**src/rtl/md_pkg.sv**
```systemverilog
// Shared definitions for the multiply/divide sequencing controller:
// op codes, FSM state encoding, default latencies and a latency lookup.
package md_pkg;

    localparam logic [2:0] MD_NONE  = 3'd0;
    localparam logic [2:0] MD_MULT  = 3'd1;
    localparam logic [2:0] MD_MULTU = 3'd2;
    localparam logic [2:0] MD_DIV   = 3'd3;
    localparam logic [2:0] MD_DIVU  = 3'd4;
    localparam logic [2:0] MD_MTHI  = 3'd5;
    localparam logic [2:0] MD_MTLO  = 3'd6;
    localparam logic [2:0] MD_RSVD  = 3'd7;

    typedef enum logic {
        IDLE = 1'b0,
        RUN  = 1'b1
    } md_state_e;

    localparam int unsigned MD_MULT_LAT_DEF = 32'd5;
    localparam int unsigned MD_DIV_LAT_DEF  = 32'd10;
    localparam int unsigned MD_CNT_W_DEF    = 32'd4;

    // Start-to-commit latency of a long-running op; divides use the divide
    // latency, everything else the multiply latency.
    function automatic int unsigned md_lat_of(input logic [2:0] op,
                                              input int unsigned mult_lat,
                                              input int unsigned div_lat);
        if ((op == MD_DIV) || (op == MD_DIVU)) begin
            return div_lat;
        end else begin
            return mult_lat;
        end
    endfunction

endpackage

```
**src/rtl/md_lat_counter.sv**
```systemverilog
// Down-counter tracking the remaining latency of the in-flight MD op.
// load has priority over dec; the counter holds at zero.
module md_lat_counter #(
    parameter int unsigned CNT_W = 4
) (
    input  logic             clk,
    input  logic             reset,
    input  logic             load,
    input  logic [CNT_W-1:0] load_val,
    input  logic             dec,
    output logic [CNT_W-1:0] cnt,
    output logic             zero
);

    localparam logic [CNT_W-1:0] CNT_ONE = {{(CNT_W-1){1'b0}}, 1'b1};

    logic [CNT_W-1:0] cnt_d;
    logic [CNT_W-1:0] cnt_q;

    // Next count: load a fresh latency, otherwise step down towards zero.
    always_comb begin
        cnt_d = cnt_q;
        if (load) begin
            cnt_d = load_val;
        end else if (dec && (cnt_q != '0)) begin
            cnt_d = cnt_q - CNT_ONE;
        end else begin
            cnt_d = cnt_q;
        end
    end

    // Counter register with synchronous reset.
    always_ff @(posedge clk) begin
        if (reset) begin
            cnt_q <= '0;
        end else begin
            cnt_q <= cnt_d;
        end
    end

    assign cnt  = cnt_q;
    assign zero = (cnt_q == '0);

endmodule

```
**src/rtl/md_ctrl.sv**
```systemverilog
// Sequencing and hazard controller for the multiply/divide unit.
// Issues start/write strobes from the E stage, counts operation latency,
// owns the busy flag and produces the D-stage stall for MD-class instructions.
// Optional: define MD_STALL_CNT_EN to add a saturating 32-bit stall_cnt output.
module md_ctrl
    import md_pkg::*;
#(
    parameter int unsigned MULT_LAT = MD_MULT_LAT_DEF,
    parameter int unsigned DIV_LAT  = MD_DIV_LAT_DEF,
    parameter int unsigned CNT_W    = MD_CNT_W_DEF
) (
    input  logic       clk,
    input  logic       reset,
    input  logic       e_valid,
    input  logic [2:0] e_op,
    input  logic       e_err,
    input  logic       d_md_use,
    output logic       md_start,
    output logic [2:0] md_op,
    output logic       md_wr_hi,
    output logic       md_wr_lo,
    output logic       md_commit,
    output logic       busy,
    output logic       stall_d,
    output logic       proto_err
`ifdef MD_STALL_CNT_EN
    ,
    output logic [31:0] stall_cnt
`endif
);

    localparam logic [CNT_W-1:0] CNT_ONE = {{(CNT_W-1){1'b0}}, 1'b1};

    md_state_e        state_d, state_q;
    logic             busy_d, busy_q;
    logic [2:0]       md_op_d, md_op_q;
    logic             commit_d, commit_q;
    logic             perr_d, perr_q;

    logic             issue_s;
    logic             md_class_s;
    logic             live_s;
    int unsigned      lat_s;
    logic [CNT_W-1:0] load_val_s;
    logic             cnt_load_s;
    logic             cnt_dec_s;
    logic [CNT_W-1:0] cnt_s;
    logic             cnt_zero_s;

    md_lat_counter #(
        .CNT_W (CNT_W)
    ) u_lat_counter (
        .clk      (clk),
        .reset    (reset),
        .load     (cnt_load_s),
        .load_val (load_val_s),
        .dec      (cnt_dec_s),
        .cnt      (cnt_s),
        .zero     (cnt_zero_s)
    );

    // Decode the E-stage op: live instruction, long-running issue, any MD op.
    always_comb begin
        live_s     = e_valid && !e_err;
        issue_s    = live_s && (e_op >= MD_MULT) && (e_op <= MD_DIVU);
        md_class_s = (e_op >= MD_MULT) && (e_op <= MD_MTLO);
        lat_s      = md_lat_of(e_op, MULT_LAT, DIV_LAT);
        load_val_s = CNT_W'(lat_s - 32'd1);
    end

    // Next-state logic; commit is raised one cycle early so the registered
    // pulse lands in the cycle the counter reads zero.
    always_comb begin
        state_d    = state_q;
        busy_d     = busy_q;
        md_op_d    = md_op_q;
        commit_d   = 1'b0;
        perr_d     = perr_q;
        cnt_load_s = 1'b0;
        cnt_dec_s  = 1'b0;
        case (state_q)
            IDLE: begin
                if (issue_s) begin
                    state_d    = RUN;
                    busy_d     = 1'b1;
                    md_op_d    = e_op;
                    cnt_load_s = 1'b1;
                    commit_d   = (load_val_s == '0);
                end else begin
                    state_d = IDLE;
                end
            end
            RUN: begin
                // Any MD op reaching E now means the D-stage stall was bypassed.
                if (e_valid && md_class_s) begin
                    perr_d = 1'b1;
                end else begin
                    perr_d = perr_q;
                end
                if (cnt_zero_s) begin
                    state_d = IDLE;
                    busy_d  = 1'b0;
                end else begin
                    cnt_dec_s = 1'b1;
                    commit_d  = (cnt_s == CNT_ONE);
                end
            end
            default: begin
                state_d = IDLE;
                busy_d  = 1'b0;
            end
        endcase
    end

    // Controller state and registered outputs, synchronous reset.
    always_ff @(posedge clk) begin
        if (reset) begin
            state_q  <= IDLE;
            busy_q   <= 1'b0;
            md_op_q  <= MD_NONE;
            commit_q <= 1'b0;
            perr_q   <= 1'b0;
        end else begin
            state_q  <= state_d;
            busy_q   <= busy_d;
            md_op_q  <= md_op_d;
            commit_q <= commit_d;
            perr_q   <= perr_d;
        end
    end

    // Combinational strobes, all forced low while reset is asserted.
    always_comb begin
        md_start = !reset && (state_q == IDLE) && issue_s;
        md_wr_hi = !reset && (state_q == IDLE) && live_s && (e_op == MD_MTHI);
        md_wr_lo = !reset && (state_q == IDLE) && live_s && (e_op == MD_MTLO);
        stall_d  = !reset && d_md_use && (busy_q || issue_s);
    end

    assign md_op     = md_op_q;
    assign md_commit = commit_q;
    assign busy      = busy_q;
    assign proto_err = perr_q;

`ifdef MD_STALL_CNT_EN
    logic [31:0] stall_cnt_d, stall_cnt_q;

    // Saturating count of D-stage stall cycles.
    always_comb begin
        if (stall_d && (stall_cnt_q != 32'hFFFF_FFFF)) begin
            stall_cnt_d = stall_cnt_q + 32'd1;
        end else begin
            stall_cnt_d = stall_cnt_q;
        end
    end

    // Stall counter register.
    always_ff @(posedge clk) begin
        if (reset) begin
            stall_cnt_q <= 32'd0;
        end else begin
            stall_cnt_q <= stall_cnt_d;
        end
    end

    assign stall_cnt = stall_cnt_q;
`endif

endmodule

```
**config.mk**
```make
export PLATFORM = asap7
export DESIGN_NAME = md_ctrl
export DESIGN_NICKNAME = d
export VERILOG_FILES = /design/src/rtl/md_pkg.sv /design/src/rtl/md_lat_counter.sv /design/src/rtl/md_ctrl.sv
export SDC_FILE = /design/constraint.sdc
export NUM_CORES = 1
export LEC_CHECK = 0
export BUFFER_PORTS_ARGS = -buffer_cell BUFx2_ASAP7_75t_R
export CAP_MARGIN = 20
export CORE_MARGIN = 1.5
export CORE_UTILIZATION = 40
export CORNER = TC
export CTS_BUF_LIST = BUFx4_ASAP7_75t_R BUFx8_ASAP7_75t_R BUFx16f_ASAP7_75t_R
export DETAILED_ROUTE_END_ITERATION = 6
export HOLD_SLACK_MARGIN = 8.0
export SLEW_MARGIN = 20
export SYNTH_ARGS = -nofsm -noshare
export SYNTH_HDL_FRONTEND = slang
export SYNTH_HIERARCHICAL = 1
export SYNTH_MINIMUM_KEEP_SIZE = 0
export SYNTH_SLANG_ARGS = --single-unit
```
**constraint.sdc**
```tcl
# times in ps, capacitances in fF
create_clock -name clk -period 605 [get_ports clk]
set_input_delay 181.5 -clock clk [delete_from_list [all_inputs] [get_ports clk]]
set_output_delay 181.5 -clock clk [all_outputs]
set_load 0.5 [all_outputs]
```
---- After elaboration in Yosys (flattened, before gate mapping) ----
Index checks and enable logic that the tools add are counted.
word-level totals
  word-level logic and storage cells ...... 57
  output and inout port bits .............. 10
  bits in registers ....................... 11
cells by class
  multiplexer cells ....................... 14
  magnitude comparators ................... 3
  add/sub/neg operators ................... 2
  reductions and logical operators ........ 24
  bitwise logic cells ..................... 1
  equality and inequality tests ........... 7
operators by type and width
  cell                                                  count
  logical AND 1 bit                                     13
  2-to-1 mux 4 bit                                      3
  equality test 3 bit (second input constant)           3
  logical NOT 4 bit                                     2
  2-to-1 mux 1 bit                                      8
  subtractor 4 x 1 -> 4 bit (second input constant)     2
  <= comparator 3 bit (second input constant)           2
  case mux 1 bit (2 select lines)                       3
  AND reduction 2 bit                                   3
  equality test 4 x 1 -> 1 bit (second input constant)  1
  nonzero test 4 bit                                    1
  equality test 3 x 2 -> 1 bit (second input constant)  1
  >= comparator 3 x 1 -> 1 bit (second input constant)  1
  logical NOT 1 bit                                     2
  logical OR 1 bit                                      2
  != test 2 x 1 -> 1 bit (second input constant)        1
  != test 2 bit (second input constant)                 1
  nonzero test 2 bit                                    1
  NOT 1 bit                                             1

---- Longest topological paths before layout ----
Gate-level depths: netlist of run 1.
  word-level depth ........................ 7
  depth in mapped cells ................... 7
  depth with buffers taken out ............ 6

---- Modules after synthesis ----
The synthesis of run 1 kept the hierarchy.
by module, submodules not included
  module          cells each  area each (um^2)  times used
  md_ctrl         54          5.803             1
  md_lat_counter  29          3.514             1

---- Worst setup path before layout of run 1 ----
Ideal clock, no wire load.
  path type ............................... input-to-output
  start point ............................. input port e_op[0]
  end point ............................... output port md_start
  stages .................................. 4
  path buffers ............................ 1
  path slack .............................. 138.9 ps
  data required time ...................... 423.5 ps
  arrival time ............................ 284.6 ps
  path through ............................ OA21x2 OR5x1 BUFx6f NOR2x1
on the way
  cells in the longest elaborated chain, start to end .. 4
  elaborated cells on any way between the ends .. 5
ends and longest elaborated chain
  what                          line            source
  start: declaration            md_ctrl.sv:15   input logic [2:0] e_op,
  >= comparator 3 x 1 -> 1 bit  md_ctrl.sv:65   issue_s = live_s && (e_op >= MD_MULT) && (e_op <= MD_DIVU);
  logical AND 1 bit             md_ctrl.sv:65
  logical AND 1 bit (*)         md_ctrl.sv:65
  logical AND 1 bit (*)         md_ctrl.sv:134  md_start = !reset && (state_q == IDLE) && issue_s;
  end: declaration              md_ctrl.sv:18   output logic md_start,
Mark *: on every way between the ends. The rest lies on a longest branch, timed or not.

---- Worst setup path after layout of run 1 ----
  start point ............................. input port e_op[1]
  end point ............................... output port md_start
The elaborated chain is that of the path after synthesis.

==> impl_metrics.py, run 1 <==
metrics = {
    "cts": {
        "postCtsHoldBufs": 0,
        "cts-resized-gates": 0,
        "clk_latency_ps": 48,
        "clockBufferDepth": 2,
        "cts_tree": "done",
        "cts.sinks": 11,
        "clkSlewWorstSetupHoldPaths_ps": 16,
        "htreeDepth": 1,
        "post-cts-setup-buffer-count": 0,
        "cts_buffers": 3,
        "clockRootBuffer": "BUFx4",
    },
    "cells_and_area": {
        "num_antenna_cells": 0,
        "postLayoutCellArea_um2": 11.8,
        "fillCellCount": 139,
        "layout-drive-gt1-share": 0.388,
        "syn_to_final_growth_pct": 26.8,
        "layout.nets": 112,
    },
    "synthesis": {
        "synth_comb_area_leader": "simple AND/OR/NAND/NOR gates",
        "synthesis.nets": 91,
        "synthAdderAreaFrac": 0,
        "synth_xor_area_frac": 0,
        "synth.distinct_cells": 23,
        "ys_seq_area_frac": 0.344,
        "ys_seq_elements": 11,
        "yosys_warnings": 33,
        "syn_inst": 83,
        "synth_area_um2": 9.32,
        "synth_area_per_cell_um2": 0.112,
        "synth_simple_gate_area_frac": 0.293,
        "synth-compound-area-share": 0.230,
    },
    "floorplanning": {
        "start_util": 0.422,
        "dieArea_um2": 61.2,
        "die-height_um": 7.83,
        "ios": 18,
        "core_area_um2": 22.1,
        "row_count": 17,
        "die_width_um": 7.83,
    },
    "drt": {
        "wl_m3_um": 82,
        "drt_pass1_iterations": 2,
        "drt_iter0_markers": 26,
        "vias": 784,
        "wl_um": 184,
        "wl_per_cell_um": 1.34,
        "antenna_left": 0,
        "wl_m2_um": 75,
        "route.m4.wl_um": 18,
        "vias_per_cell": 5.72,
        "route.detailed.drc": 0,
    },
    "power_and_ir_drop": {
        "peakVddDrop_v": 0.00167,
        "p_leak_uw": 0.0102,
        "power_density_nw_per_um2": 4430,
    },
    "worst_setup_path": {
        "crit_fanout": 7,
        "worstSetupPathType": "input pin to output port",
        "cp-start-kind": "input pin",
        "rr_worst_depth": 6,
        "cp-end-kind": "output port",
        "crit_arrival_ps": 346,
        "required_ps": 424,
    },
    "grt": {
        "grt_pass1_vias": 736,
        "grt_first_pass_wirelength_um": 308,
        "grt_use_total": 0.0403,
        "grt-ovfl-total": 0,
        "grt_max_degree": 10,
    },
    "sta": {
        "clock_skew_ps": 1.53,
        "setup_violations": 0,
        "fin_tns_setup_ps": 0,
        "min_period_over_period": 0.871,
        "rsz0062_at_grt": "no",
        "slew_headroom": 0.796,
        "worstMarginPinSlew_ps": 65.2,
        "max_freq_mhz": 1900,
        "drv_slew": 0,
        "period_minus_slack_ps": 527,
        "hold_viol": 0,
        "fin_hold_ws_ps": 53.8,
    },
    "run_status": {
        "status": "finished, final reports clean",
    },
    "hold_path": {
        "hp-class": "flip-flop to flip-flop",
        "min_path_cells": 1,
    },
    "placed_design": {
        "gp_congestion": 0.494,
        "postPlaceCellArea_um2": 11.4,
        "portBuffers": 17,
        "dp_hpwl_um": 147,
    },
    "job": {
        "cap_violations": 0,
    },
}
## where the power goes
group          switching (uW)  total [uW]  internal (uW)
clock                    7.23        19.0           11.8
combinational            4.72        9.26           4.53
sequential              0.998        24.0           23.0
## flip-flops by register name, indices dropped and copies added (netlist names)
register and cells:
busy 1, proto_err 1, state_q 1, md_op 3, u_lat_counter/cnt 4, md_commit 1
## worst max-delay path, cell delays in order
cell	delay, ps
BUFx2	24
OA21x2	29
OR5x1	72
NOR2x1	17
BUFx2	21
## worst paths after layout
check,from,endpoint,slack (ps)
worst min register to register,proto_err,proto_err,54
worst max-delay path,e_op[1],md_start,78
worst max register to register,state_q,u_lat_counter/cnt[1],331
worst min-delay path,proto_err,proto_err,54
## placed cells by master, fill, tap and decap left out
| master | instances |
|---|---|
| INVx1 | 21 |
| AND5x1 | 2 |
| AND4x2 | 2 |
| AO21x1 | 3 |
| DFFHQNx1 | 11 |
| TIELOx1 | 1 |
| OAI21x1 | 1 |
| OR3x1 | 1 |
| INVx2 | 1 |
| NOR2x1 | 2 |
| NOR3x1 | 1 |
| AND2x2 | 1 |
| OA31x2 | 1 |
| BUFx2 | 17 |
| BUFx4 | 4 |
| AOI21x1 | 4 |
| OA21x2 | 6 |
| INVx3 | 1 |
| OR4x1 | 4 |
| AND3x1 | 7 |
| OR5x1 | 1 |
| OA211x2 | 4 |
| NAND2x1 | 4 |
| OR2x2 | 3 |
## cells in the mapped netlist
library cell | instances | area share
INVx1 | 21 | 0.099
DFFHQNx1 | 11 | 0.34
AND3x1 | 7 | 0.066
OA21x2 | 6 | 0.066
AOI21x1 | 4 | 0.050
NAND2x1 | 4 | 0.038
OA211x2 | 4 | 0.050
OR4x1 | 4 | 0.044
AO21x1 | 3 | 0.028
OR2x2 | 3 | 0.028
AND4x2 | 2 | 0.025
AND5x1 | 2 | 0.025
NOR2x1 | 2 | 0.019
AND2x2 | 1 | 0.0094
BUFx6f | 1 | 0.016
INVx2 | 1 | 0.0063
INVx3 | 1 | 0.0078
NOR3x1 | 1 | 0.017
OA31x2 | 1 | 0.023
OAI21x1 | 1 | 0.013
OR3x1 | 1 | 0.0094
OR5x1 | 1 | 0.013
TIELOx1 | 1 | 0.0047
## per-stage QoR
step / worst slack, ps / cells / power, uW / util
after floorplan: 139 / 83 / 31.1 / -
after global placement: 80.5 / 133 / 33.9 / 0.517
after detailed placement: 77.3 / 133 / 34.0 / 0.517
after CTS: 77.4 / 137 / 52.5 / 0.535
after global routing: 71.9 / 137 / 53.8 / 0.535
final: 77.8 / 137 / 52.3 / 0.535
## kinds of logic (layout without fill, tap and decap cells)
kind of cell / after synthesis / count (layout)
compound gates: 19 / 19
simple gates: 28 / 28
flops: 11 / 11
buf+inv: 24 / 44
other cells: 1 / 1
## routing by layer
metal / part of all wire / track usage
M5: 0.043 / 0.0196
M4: 0.098 / 0.0200
M3: 0.45 / 0.0676
M6: 0 / 0
M2: 0.41 / 0.0923
M7: 0 / 0
## layout make-up
cell class | count | area [um2] | area share
Multi-Input combinational cell | 47 | 4.87 | 0.412
Inverter | 23 | 1.05 | 0.0889
Clock buffer | 4 | 0.408 | 0.0346
Sequential cell | 11 | 3.21 | 0.272
Tap cell | 34 | 0.991 | 0.0840
Timing Repair Buffer | 17 | 1.24 | 0.105
Tie cell | 1 | 0.0437 | 0.00370
(Power assumes the default switching activity.)
==> run 2, diff against run 1 <==
- CAP_MARGIN: 20 -> unset
- SYNTH_HIERARCHICAL: 1 -> unset
- SYNTH_MINIMUM_KEEP_SIZE: 0 -> unset
==> run 2 against run 1 <==
Compared with the run above:
- count of clock-buffer cells in the layout unchanged
- fmax up 0.51%
- sequential power up 2%
- wire length down 7.1%
- first-iteration DRC count down 88%
- design area down 4.1%
- area after synthesis down 1.9%
- via count down 7.0%
- combinational power up 2%
- critical path type unchanged
- critical endpoint unchanged
- largest power group unchanged
==> impl_metrics.py, run 2 <==
metrics = {
    "run_status": {
        "status": "finished, final reports clean",
    },
    "cells_and_area": {
        "mostFrequentLayoutCell": "BUFx2",
        "syn_to_final_growth_pct": 23.9,
        "layout-drive-gt1-share": 0.380,
        "fillCellCount": 129,
        "layout.nets": 101,
        "largest_reg_flops": 4,
        "mostFrequentLayoutCells": "17 x BUFx2, 16 x INVx1, 11 x DFFHQNx1",
        "num_antenna_cells": 0,
    },
    "floorplanning": {
        "die-height_um": 7.78,
        "die_width_um": 7.78,
        "start_util": 0.419,
        "row_count": 17,
        "core_area_um2": 21.8,
        "dieArea_um2": 60.5,
        "ios": 18,
    },
    "grt": {
        "grt_max_degree": 10,
        "grt_pass1_vias": 728,
        "grt-ovfl-total": 0,
        "grt_use_total": 0.0364,
        "grt_first_pass_wirelength_um": 289,
    },
    "worst_setup_path": {
        "path_cells": "BUFx2 -> OR3x1 -> AND5x1 -> AND2x2 -> BUFx2",
        "crit_arrival_ps": 343,
        "cp_common_cell": "BUFx2",
        "cp-end-kind": "output port",
        "slowest_delay_ps": 60,
        "worstSetupPathType": "input pin to output port",
        "cp-start-kind": "input pin",
        "slowest_stage": "AND5x1",
        "crit_fanout": 8,
        "r2r_slack_ps": 375,
        "required_ps": 424,
    },
    "synthesis": {
        "ys_seq_area_frac": 0.351,
        "synth_top_area_share": 0.351,
        "synth_area_per_cell_um2": 0.122,
        "yosys_warnings": 1,
        "synth.top_cells.by_area": "DFFHQNx1 35%, INVx1 7.7%, AND3x1 4.8%",
        "synth.most_common_cell": "INVx1",
        "synth_common_cells": "16 x INVx1, 11 x DFFHQNx1, 5 x AND3x1",
        "synth_area_um2": 9.14,
        "yosys.area.top_type": "DFFHQNx1",
        "syn_inst": 75,
        "synthesis.nets": 83,
        "synth.distinct_cells": 27,
        "ys_async_sr_fraction": 0,
        "ys_seq_elements": 11,
        "synth_flop_cell": "DFFHQNx1",
    },
    "job": {
        "cap_violations": 0,
    },
    "drt": {
        "route.detailed.drc": 0,
        "wl_per_cell_um": 1.36,
        "antenna_left": 0,
        "drt_pass1_iterations": 2,
        "vias": 729,
        "vias_per_cell": 5.79,
        "drt_iter0_markers": 3,
        "wl_um": 171,
    },
    "placed_design": {
        "place_ws_ps": 79.9,
        "gp_congestion": 0.481,
        "portBuffers": 17,
        "dp_hpwl_um": 139,
    },
    "cts": {
        "cts_buffers": 3,
        "cts-resized-gates": 0,
        "clk_latency_ps": 48,
        "post-cts-setup-buffer-count": 0,
        "clockRootBuffer": "BUFx4",
        "postCtsHoldBufs": 0,
        "htreeDepth": 1,
        "clockBufferDepth": 2,
        "clkSlewWorstSetupHoldPaths_ps": 16,
        "cts_tree": "done",
        "cts.sinks": 11,
    },
    "power_and_ir_drop": {
        "power_density_nw_per_um2": 4670,
        "p_leak_uw": 0.00951,
        "peakVddDrop_v": 0.00149,
    },
    "sta": {
        "worstMarginPinSlew_ps": 57.8,
        "clock_skew_ps": 1.48,
        "period_minus_slack_ps": 525,
        "setup_ws_ps": 80.4,
        "rsz0062_at_grt": "no",
        "slew_headroom": 0.819,
        "drv_slew": 0,
        "hold_viol": 0,
        "fin_tns_setup_ps": 0,
        "setup_violations": 0,
        "min_period_over_period": 0.867,
        "max_freq_mhz": 1910,
    },
    "hold_path": {
        "hp-class": "flip-flop to flip-flop",
    },
}
## run 2: cell types whose count changed after synthesis, moves of 3 or more
cell | previous run | this run
AO21x1 | 3 | 0
INVx1 | 21 | 16
OR4x1 | 4 | 1
AND4x1 | 0 | 3
## run 2: report_power, final
part | switching [uW] | internal, uW | leakage [uW]
Clock | 7.25 | 11.8 | 0.000477
Sequential | 1.18 | 23.3 | 0.00244
Combinational | 4.76 | 4.67 | 0.00660
Total | 13.2 | 39.8 | 0.00951
## run 2: cells by family (layout without fill, tap and decap cells)
kind of cell | Yosys count | count (layout) | synth area share
AO/OA/AOI/OAI | 15 | 15 | 0.196
XOR/XNOR | 2 | 2 | 0.0367
buffers and inverters | 20 | 37 | 0.126
flip-flops | 11 | 11 | 0.351
AND/OR/NAND/NOR | 27 | 27 | 0.290
## run 2: metal layers
layer  wire [um]  track usage  vias up
M3            72       0.0659       41
M2            73       0.0804      385
M6             0            0        0
M4            14       0.0215        8
M5            10       0.0113        0
M7             0            0        -
M1             -            -      295
## run 2: path summary, 6_finish.rpt
kind / start / to / cells after the start
max: e_op[1] / md_start / 5
min: proto_err / proto_err / 1
max reg2reg: state_q / u_lat_counter.cnt[0] / 4
min reg2reg: proto_err / proto_err / 1
## run 2: layout make-up
cell class              count  area [um2]  share of cell area
repair buffers             17        1.24               0.109
clock buffers               4       0.408              0.0360
flip-flops and latches     11        3.21               0.283
well taps                  34       0.991              0.0875
inverters                  16       0.700              0.0618
multi-input cells          44        4.78               0.422
## run 2: metrics by stage
step                area (um2)  hold slack [ps]  total power [uW]  utilization  std cells
detailed placement        10.9             54.3              34.6        0.501        122
finish                    11.3             54.2              53.0        0.519        126
global route              11.3             54.9              54.5        0.519        126
global placement          10.9             54.7              34.7        0.501        122
floorplan                 9.14             51.9              33.0            -         75
CTS                       11.3             54.5              53.1        0.519        126
## run 2: critical path, delay by kind of cell
kind | cells | cell delay (ps)
AND/OR/NAND/NOR | 3 | 116
buffers and inverters | 2 | 44
==> run 3, diff against run 2 <==
- CORE_UTILIZATION: 40 -> 50
- PLACE_DENSITY: unset -> 0.76
==> run 3 against run 2 <==
Compared with the run above:
- first-iteration DRC count grew to 6.7 times the previous value
- clock skew grew 0.26 ps
- combinational power shrank 0.5%
- highest routed layer unchanged
==> impl_metrics.py, run 3 (synthesis results as in run 2) <==
metrics = {
    "grt": {
        "gr-usage-m2": 0.0836,
        "grt_first_pass_wirelength_um": 268,
        "grt_use_m3": 0.0706,
        "busiest_layer": "M2",
        "grt_pass1_vias": 623,
        "grt-ovfl-total": 0,
        "m4_usage": 0.0276,
        "grt_max_degree": 10,
        "grt_use_total": 0.0413,
    },
    "sta": {
        "min_period_over_period": 0.863,
        "drv_slew": 0,
        "max_freq_mhz": 1920,
        "fin_tns_setup_ps": 0,
        "fin_hold_ws_ps": 55.0,
        "rsz0062_at_grt": "no",
        "hold_viol": 0,
        "setup_ws_ps": 82.8,
        "clock_skew_ps": 1.74,
        "worstMarginPinSlew_ps": 54.8,
        "setup_violations": 0,
        "slew_headroom": 0.829,
        "period_minus_slack_ps": 522,
    },
    "floorplanning": {
        "core_area_um2": 17.1,
        "die-height_um": 7.28,
        "start_util": 0.536,
        "dieArea_um2": 52.9,
        "row_count": 15,
        "die_width_um": 7.28,
        "ios": 18,
    },
    "hold_path": {
        "hp-class": "flip-flop to flip-flop",
        "min_path_cells": 1,
        "min_from": "proto_err",
        "whs_endpoint": "proto_err",
    },
    "worst_setup_path": {
        "rr_worst_depth": 4,
        "required_ps": 424,
        "path_cells": "BUFx2 -> OR3x1 -> AND5x1 -> AND2x2 -> BUFx2",
        "crit_arrival_ps": 341,
        "rr_endpoint": "u_lat_counter.cnt[0]",
        "r2r_slack_ps": 378,
        "crit_fanout": 8,
        "crit_path_start": "e_op[1]",
        "slowest_stage": "AND5x1",
        "worstSetupPathType": "input pin to output port",
        "rr_startpoint": "state_q",
        "cp-end-kind": "output port",
        "slowest_delay_ps": 59,
        "cp_common_cell": "BUFx2",
        "cp-start-kind": "input pin",
    },
    "run_status": {
        "status": "finished, final reports clean",
    },
    "drt": {
        "wl_um": 162,
        "wl_m2_um": 65,
        "route.m4.wl_um": 17,
        "route.detailed.drc": 0,
        "wl_m3_um": 70,
        "wl_per_cell_um": 1.33,
        "vias": 704,
        "antenna_left": 0,
        "vias_per_cell": 5.77,
        "drt_pass1_iterations": 2,
        "drt_iter0_markers": 20,
    },
    "cells_and_area": {
        "num_antenna_cells": 0,
        "layout-drive-gt1-share": 0.380,
        "layout.nets": 101,
        "largest_reg_flops": 4,
        "syn_to_final_growth_pct": 22.6,
        "mostFrequentLayoutCell": "BUFx2",
        "utilization": 0.657,
        "mostFrequentLayoutCells": "17 x BUFx2, 16 x INVx1, 11 x DFFHQNx1",
    },
    "placed_design": {
        "dp_hpwl_um": 130,
        "place_ws_ps": 82.9,
        "gp_congestion": 0.480,
        "portBuffers": 17,
    },
    "cts": {
        "clkSlewWorstSetupHoldPaths_ps": 16,
        "postCtsHoldBufs": 0,
        "htreeDepth": 1,
        "cts_buffers": 3,
        "clockRootBuffer": "BUFx4",
        "cts.sinks": 11,
        "cts_tree": "done",
        "cts-resized-gates": 0,
        "clk_latency_ps": 48,
        "clockBufferDepth": 2,
        "post-cts-setup-buffer-count": 0,
    },
    "power_and_ir_drop": {
        "peakVddDrop_v": 0.00131,
        "power_density_nw_per_um2": 4730,
        "p_leak_uw": 0.00951,
    },
    "job": {
        "cap_violations": 0,
    },
}
-- run 3: cell counts in the layout (fill, tap and decap cells not counted) --
Identical to the previous run, type by type.
-- run 3: critical path: cells and delay by family --
| kind | cells | cell delay [ps] |
|---|---|---|
| buffers and inverters | 2 | 44 |
| AND/OR/NAND/NOR | 3 | 114 |
-- run 3: area by class of cell --
type                       count  area, um2
clock buffer                   4      0.408
fill                         101       5.85
inverter                      16      0.700
multi-input combinational     44       4.78
tap                           30      0.875
sequential                    11       3.21
timing repair buffer          17       1.24
-- run 3: power breakdown --
group,total (uW),internal (uW),switching (uW)
sequential,24.4,23.3,1.15
clock,19.3,11.8,7.46
combinational,9.39,4.67,4.71
total,53.1,39.8,13.3
-- run 3: worst max path at each step --
stage,to,slack [ps],cells after the start
floorplan,md_wr_hi,114,4
global placement,md_start,84,5
detailed placement,md_start,83,5
CTS,md_start,83,5
global route,md_start,78,5
finish,md_start,83,5
-- run 3: metal layers --
layer	vias up	part of all wire
M7	-	0
M2	365	0.40
M5	0	0.049
M6	0	0
M3	33	0.43
M1	294	-
M4	12	0.10
-- run 3: stage by stage --
step | total power (uW) | area, um2 | instances
2_1_floorplan | 33.0 | 9.14 | 75
5_1_grt | 54.8 | 11.2 | 122
3_5_place_dp | 34.6 | 10.8 | 118
6_report | 53.1 | 11.2 | 122
4_1_cts | 53.3 | 11.2 | 122
3_3_place_gp | 34.6 | 10.8 | 118
